--- src/rtl/tiny_riscv_periph_pkg.sv ---
// Shared constants for the memory-mapped peripheral controller.
// Address bit indices, status bit positions and drain states.
package tiny_riscv_periph_pkg;

  localparam int A_LED       = 0;
  localparam int A_UART_DATA = 1;
  localparam int A_UART_CTRL = 2;
  localparam int A_SEG1      = 3;
  localparam int A_SEG2      = 4;

  localparam int ST_OVF       = 8;
  localparam int ST_BUSY      = 9;
  localparam int ST_IDLE      = 10;
  localparam int ST_COUNT_LSB = 16;

  typedef enum logic {
    IDLE,
    PRESENT
  } drain_state_t;

endpackage

--- src/rtl/tiny_riscv_sync_fifo.sv ---
// Single-clock FIFO with occupancy count.
// A push while full is accepted only when a pop happens in the same cycle.
module tiny_riscv_sync_fifo #(
  parameter int WIDTH = 8,
  parameter int DEPTH = 16,
  parameter int CNT_W = $clog2(DEPTH) + 1
) (
  input  logic             i_Clk,
  input  logic             i_Rst,
  input  logic             push,
  input  logic [WIDTH-1:0] push_data,
  input  logic             pop,
  output logic [WIDTH-1:0] pop_data,
  output logic             full,
  output logic             empty,
  output logic [CNT_W-1:0] count
);

  localparam int AW = $clog2(DEPTH);

  logic [WIDTH-1:0] mem [DEPTH];
  logic [AW-1:0]    wr_ptr;
  logic [AW-1:0]    rd_ptr;
  logic             do_push;
  logic             do_pop;

  assign full     = (count == CNT_W'(DEPTH));
  assign empty    = (count == '0);
  assign do_pop   = pop & ~empty;
  assign do_push  = push & (~full | do_pop);
  assign pop_data = mem[rd_ptr];

  always_ff @(posedge i_Clk or posedge i_Rst) begin
    if (i_Rst) begin
      wr_ptr <= '0;
      rd_ptr <= '0;
      count  <= '0;
    end else begin
      if (do_push) wr_ptr <= wr_ptr + 1'b1;
      if (do_pop)  rd_ptr <= rd_ptr + 1'b1;
      case ({do_push, do_pop})
        2'b10:   count <= count + 1'b1;
        2'b01:   count <= count - 1'b1;
        default: count <= count;
      endcase
    end
  end

  always_ff @(posedge i_Clk) begin
    if (do_push) mem[wr_ptr] <= push_data;
  end

endmodule

--- src/rtl/tiny_riscv_periph_ctrl.sv ---
// Peripheral controller: LED/7-seg registers, UART TX FIFO,
// drain sequencer to the UART emitter and status read-back.
module tiny_riscv_periph_ctrl
  import tiny_riscv_periph_pkg::*;
#(
  parameter int FIFO_DEPTH = 16,
  parameter int CNT_W      = $clog2(FIFO_DEPTH) + 1
) (
  input  logic        i_Clk,
  input  logic        i_Rst,
  input  logic        i_periph_sel,
  input  logic [29:0] i_word_addr,
  input  logic        i_write_strobe,
  input  logic [31:0] i_write_data,
  input  logic        i_read_strobe,
  output logic [31:0] o_read_data,
  output logic [7:0]  o_uart_data,
  output logic        o_uart_valid,
  input  logic        i_uart_ready,
  output logic [3:0]  o_LED,
  output logic [6:0]  o_seg1_data,
  output logic [6:0]  o_seg2_data
);

  drain_state_t state;
  drain_state_t state_d;

  logic             wr;
  logic             wr_led;
  logic             wr_data;
  logic             wr_ctrl;
  logic             wr_seg1;
  logic             wr_seg2;
  logic             pop;
  logic             ovf;
  logic             ovf_set;
  logic             ovf_clr;
  logic             full;
  logic             empty;
  logic [7:0]       head;
  logic [CNT_W-1:0] count;
  logic [31:0]      status;
  logic             unused;

  assign wr      = i_periph_sel & i_write_strobe;
  assign wr_led  = wr & i_word_addr[A_LED];
  assign wr_data = wr & i_word_addr[A_UART_DATA];
  assign wr_ctrl = wr & i_word_addr[A_UART_CTRL];
  assign wr_seg1 = wr & i_word_addr[A_SEG1];
  assign wr_seg2 = wr & i_word_addr[A_SEG2];
  assign ovf_set = wr_data & full & ~pop;
  assign ovf_clr = wr_ctrl & i_write_data[0];

  assign unused = ^{i_read_strobe, i_word_addr[29:5], i_write_data[31:8]};

  tiny_riscv_sync_fifo #(
    .WIDTH (8),
    .DEPTH (FIFO_DEPTH),
    .CNT_W (CNT_W)
  ) u_tx_fifo (
    .i_Clk     (i_Clk),
    .i_Rst     (i_Rst),
    .push      (wr_data),
    .push_data (i_write_data[7:0]),
    .pop       (pop),
    .pop_data  (head),
    .full      (full),
    .empty     (empty),
    .count     (count)
  );

  always_ff @(posedge i_Clk or posedge i_Rst) begin
    if (i_Rst) begin
      o_LED       <= '0;
      o_seg1_data <= '0;
      o_seg2_data <= '0;
      ovf         <= 1'b0;
    end else begin
      if (wr_led)  o_LED       <= i_write_data[3:0];
      if (wr_seg1) o_seg1_data <= i_write_data[6:0];
      if (wr_seg2) o_seg2_data <= i_write_data[6:0];
      if (ovf_set)      ovf <= 1'b1;
      else if (ovf_clr) ovf <= 1'b0;
    end
  end

  always_ff @(posedge i_Clk or posedge i_Rst) begin
    if (i_Rst) begin
      state       <= IDLE;
      o_uart_data <= '0;
    end else begin
      state <= state_d;
      if (pop) o_uart_data <= head;
    end
  end

  // Accepting a byte and loading the next happen on the same edge.
  always_comb begin
    state_d = state;
    pop     = 1'b0;
    unique case (state)
      IDLE: begin
        if (!empty) begin
          pop     = 1'b1;
          state_d = PRESENT;
        end
      end
      PRESENT: begin
        if (i_uart_ready) begin
          if (!empty) pop = 1'b1;
          else state_d = IDLE;
        end
      end
      default: state_d = IDLE;
    endcase
  end

  assign o_uart_valid = (state == PRESENT);

  always_comb begin
    status                           = '0;
    status[ST_OVF]                   = ovf;
    status[ST_BUSY]                  = full;
    status[ST_IDLE]                  = empty & ~o_uart_valid;
    status[ST_COUNT_LSB +: CNT_W]    = count;
  end

  always_comb begin
    o_read_data = '0;
    if (i_periph_sel) begin
      if (i_word_addr[A_UART_CTRL])  o_read_data = status;
      else if (i_word_addr[A_LED])   o_read_data = {28'h0, o_LED};
      else if (i_word_addr[A_SEG1])  o_read_data = {25'h0, o_seg1_data};
      else if (i_word_addr[A_SEG2])  o_read_data = {25'h0, o_seg2_data};
    end
  end

endmodule

--- config.mk ---
export PLATFORM = ihp-sg13g2
export DESIGN_NAME = tiny_riscv_periph_ctrl
export DESIGN_NICKNAME = d
export VERILOG_FILES = /design/src/rtl/tiny_riscv_periph_pkg.sv /design/src/rtl/tiny_riscv_sync_fifo.sv /design/src/rtl/tiny_riscv_periph_ctrl.sv
export SDC_FILE = /design/constraint.sdc
export NUM_CORES = 1
export LEC_CHECK = 0
export BUFFER_PORTS_ARGS = -buffer_cell sg13g2_buf_4
export CORE_ASPECT_RATIO = 1.5
export CORE_MARGIN = 25
export CORE_UTILIZATION = 36
export CTS_CLUSTER_SIZE = 6
export DETAILED_ROUTE_END_ITERATION = 6
export PLACE_DENSITY_LB_ADDON = 0.1
export SKIP_CTS_REPAIR_TIMING = 1
export SLEW_MARGIN = 20
export SYNTH_ARGS = -nofsm -noshare
export SYNTH_HDL_FRONTEND = slang
export SYNTH_SLANG_ARGS = --single-unit
--- constraint.sdc ---
create_clock -name i_Clk -period 1.6 [get_ports i_Clk]
set_input_delay 0.16 -clock i_Clk [delete_from_list [all_inputs] [get_ports i_Clk]]
set_output_delay 0.16 -clock i_Clk [all_outputs]
set_load 0.005 [all_outputs]
**Word level (Yosys, flattened, before mapping)**

Memory sizes are Yosys's and may differ from the RTL's. A register that Yosys moved wholly into a read port is not among the register bits.
Cells that the tools add are included.

- $add $sub $neg: 4
- Equal/unequal tests: 3
- Muxes and demuxes: 15
- Bitwise logic cells: 17
- Reductions and logical operators: 3

Operators with widths:

| operator | count |
|---|---|
| $mux 21 | 2 |
| $mux 7 | 3 |
| $and 1x1->1 | 12 |
| $pmux 5 s2 | 1 |
| $add 4x1->4 const B | 2 |
| $mux 1 | 7 |
| $add 5x1->5 const B | 1 |
| $eq 5x5->1 const B | 1 |
| $logic_not 5->1 | 1 |
| $sub 5x1->5 const B | 1 |
| $not 1->1 | 4 |
| $pmux 1 s2 | 2 |
| $reduce_bool 2->1 | 2 |
| $eq 2x1->1 const B | 1 |
| $eq 2x2->1 const B | 1 |
| $or 1x1->1 | 1 |

- Flip-flop bits (word level): 33
- RAM bits: 128
- Input port bits: 68
- Output and inout bits: 59
- Logic and storage cells: 51
- Memories kept: 1

Memory list:

| name | words | bits a word | read ports | clocked after Yosys merged registers in | write ports | RTL line | source |
|---|---|---|---|---|---|---|---|
| u_tx_fifo.mem | 16 | 8 | 1 | 1 | 1 | tiny_riscv_sync_fifo.sv:21 | `logic [WIDTH-1:0] mem [DEPTH];` |

**Longest topological paths before layout**

Gate-level depths: netlist (run 1).

- Depth in word-level cells: 9
- Mapped depth: 7
- Depth with buffers taken out: 4

**Hierarchy**

Synthesis (run 1) repeated with hierarchy kept, for this count alone.

- Cell total of the unflattened synthesis: 605
- Area total of the unflattened synthesis: 14720.0 sq um

Modules (own cells, without submodules):

| module | times used | cells an instance | area an instance (sq um) | sequential area each (sq um) |
|---|---|---|---|---|
| tiny_riscv_sync_fifo | 1 | 482 | 12245.2 | 6907.4 |
| tiny_riscv_periph_ctrl | 1 | 123 | 2474.8 | 1371.7 |

**Worst setup path after synthesis (run 1)**

Ideal clock, no wire load.

- Kind: flip-flop to flip-flop
- Start: reg u_tx_fifo.rd_ptr[1]
- End: reg o_uart_data[3], read port of u_tx_fifo.mem
- Setup time: 122 ps
- Arrival time: 1165 ps
- Data required time: 1478 ps
- Setup slack: 313 ps
- Stages on the path, launching flop included: 6
- Path buffers: 2
- Clock period less this slack: 1287 ps
- Path through: dfrbpq_1 > buf_1 > buf_1 > mux4_1 > mux4_1 > mux2_1

RTL lines:

| what | RTL line | source |
|---|---|---|
| from (decl) | tiny_riscv_sync_fifo.sv:23 | `logic [AW-1:0] rd_ptr;` |
| from (signal assigned) | tiny_riscv_sync_fifo.sv:40 | `if (do_pop) rd_ptr <= rd_ptr + 1'b1;` |
| to (decl) | tiny_riscv_periph_ctrl.sv:17 | `output logic [7:0] o_uart_data,` |

**Worst setup path in the final report (run 1)**

- Start: reg u_tx_fifo.count[0]
- End: out o_read_data[10]

- Longest elaborated chain between the ends: 4

RTL lines:

| what | RTL line | source |
|---|---|---|
| from (decl) | tiny_riscv_sync_fifo.sv:16 | `output logic [CNT_W-1:0] count` |
| from (signal assigned) | tiny_riscv_sync_fifo.sv:42 | `2'b10: count <= count + 1'b1;` |
| from (signal assigned) | tiny_riscv_sync_fifo.sv:43 | `2'b01: count <= count - 1'b1;` |
| from (signal assigned) | tiny_riscv_sync_fifo.sv:44 | `default: count <= count;` |
| $logic_not 5->1 | tiny_riscv_sync_fifo.sv:28 | `assign empty = (count == '0);` |
| $and 1x1->1 | tiny_riscv_periph_ctrl.sv:124 | `status[ST_IDLE] = empty & ~o_uart_valid;` |
| $mux 21 | tiny_riscv_periph_ctrl.sv:131 | `if (i_word_addr[A_UART_CTRL]) o_read_data = status;` |
| $mux 21 | tiny_riscv_periph_ctrl.sv:130 | `if (i_periph_sel) begin` |
| to (decl) | tiny_riscv_periph_ctrl.sv:16 | `output logic [31:0] o_read_data,` |

Every way passes these cells.

==> summary.md, run 1 <==
| Metric | Value |
|---|---|
| Metal4 Use GR | `0.0006089` |
| Routability Congestion | `0.5085` |
| Sink Count | `169` |
| CP most frequent cell | `buf_4` |
| Worst Hold End | `u_tx_fifo.mem[13][1]$_DFFE_PP_` |
| Worst-skew pair later-pin latency | `0.38 ns` |
| IO buf count | `59` |
| Comb pwr share | `0.208` |
| Worst reg2reg endpoint | `o_uart_data[0]$_DFFE_PP0P_` |
| Sw frac | `0.1962` |
| Vias per cell | `5.876` |
| Post-route ant nets | `0` |
| # H-tree levels | `5` |
| Layout cell share with drive strength beyond 1 | `0.1673` |
| Largest area contributor in the synthesized netlist | `dfrbpq_1` |
| WL final | `28280 um` |
| Worst slew pin tran | `0.6474 ns` |
| First-pass GRT wire length | `42210 um` |
| Compound-Gate Fraction of Synth Area | `0.02252` |
| Cells after Synth | `587` |
| CP delay by family, top | `simple AND/OR/NAND/NOR gates` |
| RSZ-0062 raised after global routing | `no` |
| Global-route Metal2 utilization | `0.1524` |
| Grt Metal3 use | `0.09112` |
| Netlist Area Pre-Place | `14810 um2` |
| CTS tree | `built` |
| Final net count | `910` |
| Tapcells | `0` |
| PD cells | `861.3 nW/um2` |
| Count leader, synth | `dfrbpq_1` |
| Crit-path max FO | `8` |
| Vias | `4989` |
| Worst-case reg-to-reg path depth | `5` |
| Congestion Overflow GR | `0` |
| Post-Syn Area per Cell | `25.24 um2` |
| Register area share after synthesis | `0.5589` |
| Fin Hold WS | `0.01898 ns` |
| Ratio of final minimum period to clock period | `0.9042` |
| Post-DP HPWL | `21430 um` |
| Largest stage delay on the critical path | `0.22 ns` |
| Max-slew violations | `0` |
| Inserted Clock Buffers | `49` |
| Clock power share | `0.280` |
| DRT iter0 DRCs | `226` |
| Reg-to-reg startpoint | `u_tx_fifo.count[2]$_DFFE_PP0P_` |
| Critical Path RT | `1.44 ns` |
| CP Capture Type | `output pin` |
| Most frequent cells after synthesis | `169 x dfrbpq_1, 161 x mux2_1, 54 x buf_1` |
| Top_reg_cell synth | `dfrbpq_1` |
| CP Cell Sequence | `nor4_2, buf_4, nand2_1, nor3_2, buf_4` |
| Peak VDD IR | `11970 uV` |
| Min-Delay Path Class | `in -> reg` |
| First drt pass iteration count | `4` |
| Final Hold Fails | `0` |
| CTS clk-pin slew, worst paths | `0.03 ns` |
| Min-delay src | `i_write_data[1]` |
| Die Y | `298.5 um` |
| CP Class | `reg -> out` |
| P_int | `12.57 mW` |
| Tmin final | `1.447 ns` |
| Failing checks | `fanout limit` |
| Number of antenna diodes | `0` |
| Seq pwr share | `0.512` |
| P_sw | `3.068 mW` |
| GR peak layer | `Metal2` |
| P_leak | `1530 nW` |
| Cell at the slowest stage of the critical path | `dfrbpq_1` |
| Final Skew | `0.01068 ns` |
| Vias in the first global route | `5466` |
| Initial antenna violation count | `0` |
| Mux cell area share after synthesis | `0.2872` |
| Hold depth | `2` |
| XOR/XNOR share of the synthesized area | `0.01078` |
| Synth top area cells | `dfrbpq_1 56%, mux2_1 20%, mux4_1 9.0%, buf_8 2.9%, buf_1 2.6%` |
| Synth cell types | `29` |
| Synth warnings | `1` |
| Wirelength per Cell | `33.31 um` |
| DIE AREA | `64360 um2` |
| Slew headroom | `0.7418` |
| Pin count of the biggest net entering global routing | `17` |
| Max Fclk | `0.6912 GHz` |
| Setup_tns | `0 ns` |
| Post-synthesis simple-gate area fraction | `0.05389` |
| Area growth, synth to finish | `22.56%` |
| Maximum root-to-sink buffer count | `3` |
| Critical path startpoint | `u_tx_fifo.count[0]$_DFFE_PP0P_` |
| Max-fanout violation count | `1` |
| CP Buf/Inv Count | `2` |
| Detailed-route DRC error count | `0` |
| Yosys reg bits | `169` |
| Worst Path Arrival | `1.29 ns` |
| Initial Util | `0.3652` |
| CP Launch Type | `flip-flop` |
| Run status | `complete, but fails checks` |
| Share of the synthesized area in the top cell type | `0.5589` |
| Reg2Reg Setup Slack | `0.21 ns` |
| Core Region | `40570 um2` |
| Max Cap Violations | `0` |
| Die width | `215.6 um` |
| Largest family of logic cells by synthesized area | `multiplexers` |
| # IOs | `127` |
| Root Driver | `buf_8` |
| Final setup viols | `0` |
| Total track usage | `0.05957` |
| # rows | `65` |
sequential cells by signal, summed over array words and instances (netlist names), 4 cells and up:
register          count
u_tx_fifo.count       5
o_uart_data           8
o_LED                 4
o_seg1_data           7
u_tx_fifo.rd_ptr      4
u_tx_fifo.mem       128
o_seg2_data           7
u_tx_fifo.wr_ptr      4
cell usage in the layout, fill, tap and decap left out, drive strengths merged, types with 10 or more instances in the layout:
master / instances
mux2: 161
nand2: 13
nor2: 14
tiehi: 128
inv: 20
tielo: 17
mux4: 35
buf: 184
xnor2: 10
dfrbpq: 169
nand4: 19
a21oi: 14
cell type report:
class                      count  area (um2)
fill                        2315       22410
sequential                   169        8279
multi-input combinational    324        5554
timing repair buffer         142        1658
clock buffer                  49        1504
tie                          145        1052
inverter                      11       59.88
clock inverter                 9       48.99
kinds of logic after synthesis:
group	count (synthesis)
compound gates	33
xor+xnor	11
buf+inv	92
flops	169
mux	196
other cells	2
simple gates	84
how the worst max path moves through the flow:
stage                                 endpoint  slack (ns)  depth (start not counted)
floorplan           o_uart_data[3]$_DFFE_PP0P_        0.31                          5
global placement    o_uart_data[0]$_DFFE_PP0P_        0.14                          5
detailed placement  o_uart_data[0]$_DFFE_PP0P_        0.08                          5
CTS                            o_read_data[10]        0.03                          5
global route                   o_read_data[10]        0.03                          5
finish                         o_read_data[10]        0.15                          5
worst reg2reg max path: stages, from the launching register on:
cell and delay [ns]:
dfrbpq_1 0.25, nor4_2 0.08, buf_4 0.10, a221oi_1 0.52, a22oi_1 0.23, o21ai_1 0.07
power by group through the flow:
| stage | clock network, mW | logic, mW | registers (mW) |
|---|---|---|---|
| 6_report | 4.37 | 3.25 | 8.01 |
| 3_5_place_dp | 0 | 3.26 | 8.07 |
| 3_3_place_gp | 0 | 3.24 | 8.02 |
| 2_1_floorplan | 0 | 2.62 | 7.82 |
| 5_1_grt | 4.64 | 3.50 | 8.13 |
| 4_1_cts | 4.44 | 3.28 | 8.03 |
layer usage:
metal	wire [um]	share of wire
Metal5	0	0
Metal4	182	0.0064
Metal3	12160	0.43
Metal2	15940	0.56
per-stage QoR:
step,power [mW],std cells,setup slack (ns),instance area [um2],utilization
final,15.64,849,0.1532,18160,0.4475
after global routing,16.27,849,0.03173,18160,0.4475
after CTS,15.75,840,0.03039,18010,0.4438
after detailed placement,11.33,782,0.08285,16450,0.4055
after global placement,11.26,782,0.1412,16450,0.4055
after floorplan,10.44,730,0.3133,15850,-
Power figures use the tool's default switching activity.
==> run 2: changes to the inputs <==
==> constraint.sdc (replaced) <==
create_clock -name i_Clk -period 1.6 [get_ports i_Clk]
set_input_delay 0.32 -clock i_Clk [delete_from_list [all_inputs] [get_ports i_Clk]]
set_output_delay 0.32 -clock i_Clk [all_outputs]
set_load 0.005 [all_outputs]
==> summary.md, run 2 (synthesis gave the netlist of run 1 again) <==
| Metric | Value |
|---|---|
| Final setup viols | `0 (unchanged)` |
| CP Class | `reg -> reg` |
| Layout cell share with drive strength beyond 1 | `0.1755 (+0.008245)` |
| Die width | `215.6 um (unchanged)` |
| CTS tree | `built` |
| CP Cell Sequence | `nor4_2, buf_2, buf_1, buf_1, a221oi_1, a22oi_1, o21ai_1` |
| Worst Path Arrival | `1.72 ns (+0.43 ns)` |
| Crit-path max FO | `6 (-2)` |
| CP Capture Type | `flip-flop` |
| Vias | `5026 (+0.74%)` |
| Fin Hold WS | `0.1649 ns (+0.1459 ns)` |
| Max Fclk | `0.6706 GHz (-3.0%)` |
| Worst-case reg-to-reg path depth | `7 (+2)` |
| Most common cell after layout, fill and taps aside | `dfrbpq_1` |
| Final net count | `910 (unchanged)` |
| P_leak | `1531 nW (about the same)` |
| PD cells | `859.4 nW/um2 (-0.22%)` |
| Peak VDD IR | `9965 uV (-17%)` |
| Congestion Overflow GR | `0 (unchanged)` |
| CP Buf/Inv Count | `3 (+1)` |
| Tmin final | `1.491 ns (+0.04439 ns)` |
| # rows | `65 (unchanged)` |
| Vias in the first global route | `5525 (+1.1%)` |
| Most frequent cells in the layout | `166 x dfrbpq_1, 161 x mux2_1, 128 x tiehi, 69 x buf_4, 49 x buf_1` |
| Ratio of final minimum period to clock period | `0.9320 (+0.02774)` |
| RSZ-0062 raised after global routing | `yes` |
| Slew headroom | `0.7225 (-0.01934)` |
| Inserted Clock Buffers | `49 (unchanged)` |
| Worst Hold End | `u_tx_fifo.mem[14][7]$_DFFE_PP_` |
| Vias per cell | `5.920 (+0.74%)` |
| WL final | `28010 um (-0.98%)` |
| Post-route ant nets | `0 (unchanged)` |
| Reg2Reg Setup Slack | `0.11 ns (-0.10 ns)` |
| Pin count of the biggest net entering global routing | `17 (unchanged)` |
| Routability Congestion | `0.5096 (+0.22%)` |
| Min-Delay Path Class | `in -> reg` |
| CP most frequent cell | `buf_1` |
| Worst-skew pair later-pin latency | `0.37 ns (about the same)` |
| First-pass GRT wire length | `42030 um (-0.41%)` |
| Initial antenna violation count | `0 (unchanged)` |
| Final Hold Fails | `0 (unchanged)` |
| IO buf count | `59 (unchanged)` |
| Die Y | `298.5 um (unchanged)` |
| Critical Path RT | `1.83 ns (+0.39 ns)` |
| # IOs | `127 (unchanged)` |
| Max Cap Violations | `0 (unchanged)` |
| Root Driver | `buf_8` |
| Tapcells | `0 (unchanged)` |
| DIE AREA | `64360 um2 (unchanged)` |
| Setup_tns | `0 ns (unchanged)` |
| Core Region | `40570 um2 (unchanged)` |
| Total power draw | `15.66 mW (+0.11%)` |
| Dpl cell area | `16470 um2 (about the same)` |
| Initial Util | `0.3652 (unchanged)` |
| Reg-to-reg startpoint | `u_tx_fifo.count[2]$_DFFE_PP0P_` |
| Largest reg by FF count | `u_tx_fifo.mem` |
| Area growth, synth to finish | `22.96%` |
| Hold depth | `2 (unchanged)` |
| Final critical-path setup slack | `0.1088 ns (-0.04439 ns)` |
| Max-fanout violation count | `1 (unchanged)` |
| Final Instance Area | `18220 um2 (+0.33%)` |
| Dpl ws | `0.1128 ns (+0.02998 ns)` |
| Worst slew pin tran | `0.6959 ns (+0.04850 ns)` |
| # H-tree levels | `5 (unchanged)` |
| Failing checks | `fanout limit` |
| Min-delay src | `i_write_data[7]` |
| Fillers | `2299 (-0.69%)` |
| Max FFs per register | `128 (unchanged)` |
| CTS clk-pin slew, worst paths | `0.03 ns (about the same)` |
| First drt pass iteration count | `4 (unchanged)` |
| Maximum root-to-sink buffer count | `3 (unchanged)` |
| Wirelength per Cell | `32.99 um (-0.98%)` |
| Largest regs | `u_tx_fifo.mem x128, o_uart_data x8` |
| Detailed-route DRC error count | `0 (unchanged)` |
| CP Launch Type | `flip-flop` |
| Sink Count | `169 (unchanged)` |
| Cell at the slowest stage of the critical path | `a221oi_1` |
| Run status | `complete, but fails checks` |
| Number of antenna diodes | `0 (unchanged)` |
| Post-DP HPWL | `21310 um (-0.59%)` |
| CP delay by family, top | `compound AO/OA/AOI/OAI gates` |
| Largest stage delay on the critical path | `0.50 ns (+0.28 ns)` |
| Total track usage | `0.05873 (-0.0008313)` |
| Final Skew | `0.004448 ns (-0.006232 ns)` |
| Worst reg2reg endpoint | `o_uart_data[0]$_DFFE_PP0P_` |
| Max-slew violations | `0 (unchanged)` |
| DRT iter0 DRCs | `220 (-2.7%)` |
==> run 2: cell count changes in the layout (fill, tap and decap cells not counted) <==
cell           change
dlygate4sd3_1      -7
buf_2              -6
buf_8              +7
dfrbpq_2           +3
buf_1              +5
dfrbpq_1           -3
buf_4              +1
nand2_1            -2
nand2_2            +2
==> run 2: power by group <==
part	total (mW)	switching (mW)	internal, mW
combinational	3.28	1.14	2.13
clock	4.38	1.40	2.98
sequential	8.00	0.529	7.47
total	15.7	3.07	12.6
==> run 2: stage by stage <==
stage	instances	utilization
finish	849	0.4490
global route	849	0.4490
CTS	843	0.4442
detailed placement	785	0.4059
global placement	785	0.4059
floorplan	730	-
==> run 2: worst max path at each step <==
stage	from	to	slack (ns)	cells past startpoint
floorplan	u_tx_fifo.rd_ptr[1]$_DFFE_PP0P_	o_uart_data[3]$_DFFE_PP0P_	0.31	5
global placement	u_tx_fifo.count[0]$_DFFE_PP0P_	u_tx_fifo.mem[12][4]$_DFFE_PP_	0.11	7
detailed placement	u_tx_fifo.count[0]$_DFFE_PP0P_	u_tx_fifo.mem[10][4]$_DFFE_PP_	0.11	7
CTS	u_tx_fifo.count[0]$_DFFE_PP0P_	o_read_data[10]	-0.23	6
global route	u_tx_fifo.count[2]$_DFFE_PP0P_	o_uart_data[0]$_DFFE_PP0P_	-0.03	7
finish	u_tx_fifo.count[2]$_DFFE_PP0P_	o_uart_data[0]$_DFFE_PP0P_	0.11	7
==> run 2: metal layers <==
metal / wire length [um] / global-route usage / share of wire
Metal2: 15510 / 0.1490 / 0.55
Metal3: 12160 / 0.09074 / 0.43
Metal4: 334 / 0.0007442 / 0.012
Metal5: 0 / 0 / 0
==> run 2: worst reg2reg max path, stage delays in order, from the launching register on <==
cell and delay, ns:
dfrbpq_2 0.22, nor4_2 0.06, buf_2 0.10, buf_1 0.09, buf_1 0.08, a221oi_1 0.50, a22oi_1 0.23, o21ai_1 0.08
==> run 2: final cells by class <==
class / count / area (um2) / share of cell area
flip-flops and latches: 169 / 8285 / 0.4548
multi-input cells: 324 / 5561 / 0.3053
repair buffers: 142 / 1706 / 0.09363
clock buffers: 49 / 1504 / 0.08257
tie cells: 145 / 1052 / 0.05777
inverters: 11 / 59.88 / 0.003287
clock inverters: 9 / 48.99 / 0.002689
==> run 3: changes to the inputs <==
ABC_AREA = 1   (was default)
SETUP_SLACK_MARGIN = 0.5   (was default)
SLEW_MARGIN = default   (was 20)
==> summary.md, run 3 <==
| Metric | Value |
|---|---|
| Post-DP HPWL | `25610 um (+20%)` |
| Setup_tns | `0 ns (unchanged)` |
| Peak VDD IR | `14970 uV (+50%)` |
| Comb pwr share | `0.259 (+0.050)` |
| Cells after Synth | `887 (+51%)` |
| Top_reg_cell synth | `dfrbpq_1` |
| Grt Metal3 use | `0.1048 (+0.01406)` |
| Initial antenna violation count | `0 (unchanged)` |
| Die width | `213.9 um (-0.83%)` |
| Reg-to-reg startpoint | `u_tx_fifo.count[2]$_DFFE_PP0P_` |
| RSZ-0062 raised after global routing | `yes` |
| Clock power share | `0.264 (-0.016)` |
| Register area share after synthesis | `0.5711 (+0.01226)` |
| Max Cap Violations | `0 (unchanged)` |
| Vias per cell | `5.555 (-6.2%)` |
| Count leader, synth | `nand2_1` |
| Vias | `7066 (+41%)` |
| Tapcells | `0 (unchanged)` |
| Vias in the first global route | `6908 (+25%)` |
| Seq pwr share | `0.476 (-0.035)` |
| WL final | `34100 um (+22%)` |
| Post-synthesis simple-gate area fraction | `0.2060 (+0.1521)` |
| Slew headroom | `0.8722 (+0.1497)` |
| Synth cell types | `27 (-6.9%)` |
| Worst-skew pair later-pin latency | `0.38 ns (about the same)` |
| CP delay by family, top | `simple AND/OR/NAND/NOR gates` |
| Mux cell area share after synthesis | `0 (-0.2872)` |
| Core Region | `39480 um2 (-2.7%)` |
| CP Capture Type | `output pin` |
| Min-Delay Path Class | `in -> reg` |
| Maximum root-to-sink buffer count | `3 (unchanged)` |
| Post-route ant nets | `0 (unchanged)` |
| Tmin final | `1.303 ns (-0.1883 ns)` |
| Largest area contributor in the synthesized netlist | `dfrbpq_1` |
| Max-slew violations | `0 (unchanged)` |
| CP Cell Sequence | `nor2_2, nand3_1, nor3_2, buf_4` |
| Layout cell share with drive strength beyond 1 | `0.2492 (+0.07371)` |
| CP Class | `reg -> out` |
| Worst Hold End | `ovf$_DFFE_PP0P_` |
| First drt pass iteration count | `4 (unchanged)` |
| Sink Count | `169 (unchanged)` |
| Congestion Overflow GR | `0 (unchanged)` |
| Number of antenna diodes | `0 (unchanged)` |
| Synth warnings | `1 (unchanged)` |
| Largest family of logic cells by synthesized area | `simple AND/OR/NAND/NOR gates` |
| DRT iter0 DRCs | `332 (+51%)` |
| First-pass GRT wire length | `49190 um (+17%)` |
| # IOs | `127 (unchanged)` |
| Worst slew pin tran | `0.3205 ns (-0.3754 ns)` |
| Yosys reg bits | `169 (unchanged)` |
| Max-fanout violation count | `1 (unchanged)` |
| Die Y | `295.8 um (-0.90%)` |
| Initial Util | `0.3672 (+0.002026)` |
| Largest reg by FF count | `u_tx_fifo.mem` |
| Cell at the slowest stage of the critical path | `dfrbpq_2` |
| Root Driver | `buf_8` |
| Worst-case reg-to-reg path depth | `10 (+3)` |
| CTS clk-pin slew, worst paths | `0.03 ns (about the same)` |
| Largest stage delay on the critical path | `0.20 ns (-0.30 ns)` |
| XOR/XNOR share of the synthesized area | `0.01001 (-0.0007649)` |
| Pin count of the biggest net entering global routing | `17 (unchanged)` |
| Sw frac | `0.2471 (+0.05109)` |
| Global-route Metal2 utilization | `0.1805 (+0.03152)` |
| Post-Layout Cell Count | `1272 (+50%)` |
| Hold depth | `3 (+1)` |
| P_sw | `4.098 mW (+34%)` |
| Routability Congestion | `0.5303 (+4.1%)` |
| Compound-Gate Fraction of Synth Area | `0.1535 (+0.1310)` |
| Worst reg2reg endpoint | `u_tx_fifo.mem[8][1]$_DFFE_PP_` |
| CP Buf/Inv Count | `1 (-2)` |
| Final Skew | `0.008382 ns (+0.003934 ns)` |
| CTS tree | `built` |
| Share of the synthesized area in the top cell type | `0.5711 (+0.01226)` |
| Final Hold Fails | `0 (unchanged)` |
| P_leak | `1344 nW (-12%)` |
| Final setup viols | `0 (unchanged)` |
| Inserted Clock Buffers | `49 (unchanged)` |
| IO buf count | `59 (unchanged)` |
| Largest regs | `u_tx_fifo.mem x128, o_uart_data x8` |
| Critical Path RT | `1.28 ns (-0.55 ns)` |
| Ratio of final minimum period to clock period | `0.8143 (-0.1177)` |
| GR peak layer | `Metal2` |
| PD cells | `813.5 nW/um2 (-5.3%)` |
| Max Fclk | `0.7675 GHz (+14%)` |
| Reg2Reg Setup Slack | `0.32 ns (+0.21 ns)` |
| # rows | `64 (-1.5%)` |
| Most common cell after layout, fill and taps aside | `o21ai_1` |
| Run status | `complete, but fails checks` |
| DIE AREA | `63250 um2 (-1.7%)` |
| CP Launch Type | `flip-flop` |
| Post-Syn Area per Cell | `16.34 um2 (-35%)` |
| Synth top area cells | `dfrbpq_1 57%, o21ai_1 10%, nand2_1 9.4%, nand3_1 3.9%, nand2b_1 3.1%` |
| Final net count | `1333 (+46%)` |
| Most frequent cells after synthesis | `188 x nand2_1, 169 x dfrbpq_1, 164 x o21ai_1` |
| Failing checks | `fanout limit` |
| Total track usage | `0.06970 (+0.01097)` |
| Worst Path Arrival | `0.98 ns (-0.74 ns)` |
| Detailed-route DRC error count | `0 (unchanged)` |
| Most frequent cells in the layout | `164 x o21ai_1, 149 x dfrbpq_1, 148 x nand2_1, 128 x tiehi, 113 x buf_1` |
| Crit-path max FO | `3 (-3)` |
| Min-delay src | `i_write_data[0]` |
| Netlist Area Pre-Place | `14500 um2 (-2.1%)` |
| Max FFs per register | `128 (unchanged)` |
| Wirelength per Cell | `26.81 um (-19%)` |
| Area growth, synth to finish | `40.65%` |
| # H-tree levels | `5 (unchanged)` |
| Placed insts | `1132 (+44%)` |
| Fillers | `2236 (-2.7%)` |
| Metal4 Use GR | `0.0006117 (-0.0001326)` |
| P_int | `12.49 mW (-0.79%)` |
-- run 3: changes by cell type after synthesis, moves of 35 or more --
cell	previous run	this run
mux4_1	35	0
o21ai_1	8	164
nand2_1	13	188
nand2b_1	1	49
nand3_1	7	62
mux2_1	161	0
-- run 3: metrics by stage --
step	worst slack, ns	area, um2	hold WS, ns	power, mW	util
4_1_cts	0.02121	18280	0.1486	15.68	0.4629
6_report	0.2971	20390	0.1946	16.59	0.5165
3_3_place_gp	0.03987	16720	0.2744	11.24	0.4236
2_1_floorplan	0.3048	15570	0.2656	9.761	-
3_5_place_dp	0.04508	16720	0.2788	11.26	0.4236
5_1_grt	0.2038	20390	0.1620	17.39	0.5165
-- run 3: power by group through the flow --
stage	clock, mW	sequential [mW]	combinational, mW
CTS	4.44	7.84	3.39
floorplan	0	7.70	2.06
global route	4.64	7.99	4.75
global placement	0	7.88	3.37
finish	4.38	7.90	4.30
detailed placement	0	7.89	3.37
-- run 3: cell families after synthesis --
| logic type | count (synthesis) |
|---|---|
| other | 2 |
| XOR/XNOR | 10 |
| AO/OA/AOI/OAI | 233 |
| flip-flops | 169 |
| AND/OR/NAND/NOR | 367 |
| buffers and inverters | 106 |
-- run 3: final cells by class --
cell class / instances / area (um2) / area share
timing repair buffer: 258 / 3620 / 0.1775
tie: 145 / 1052 / 0.05161
sequential: 169 / 8315 / 0.4078
clock buffer: 49 / 1504 / 0.07377
clock inverter: 9 / 48.99 / 0.002403
multi-input combinational: 610 / 5634 / 0.2763
inverter: 32 / 215.9 / 0.01059
-- run 3: worst max path at each step --
stage / from / end / slack, ns / cells past startpoint
after CTS: u_tx_fifo.rd_ptr[1]$_DFFE_PP0P_ / o_uart_data[5]$_DFFE_PP0P_ / 0.02 / 8
after detailed placement: i_uart_ready / u_tx_fifo.mem[15][4]$_DFFE_PP_ / 0.05 / 9
after global routing: u_tx_fifo.count[2]$_DFFE_PP0P_ / o_read_data[10] / 0.20 / 4
after floorplan: i_write_strobe / u_tx_fifo.mem[11][5]$_DFFE_PP_ / 0.30 / 11
final: u_tx_fifo.count[2]$_DFFE_PP0P_ / o_read_data[10] / 0.30 / 4
after global placement: u_tx_fifo.rd_ptr[1]$_DFFE_PP0P_ / o_uart_data[5]$_DFFE_PP0P_ / 0.04 / 8
-- run 3: layer usage --
| metal | wire length, um | vias up |
|---|---|---|
| Metal5 | 24 | - |
| Metal4 | 904 | 4 |
| Metal3 | 13780 | 104 |
| Metal2 | 19390 | 3228 |
| Metal1 | - | 3730 |
-- run 3: worst register-to-register path: cells and delay by family (launching register included) --
family	cells	stage delay, ns
compound gates	1	0.09
buf+inv	3	0.33
flops	1	0.20
simple gates	6	0.53
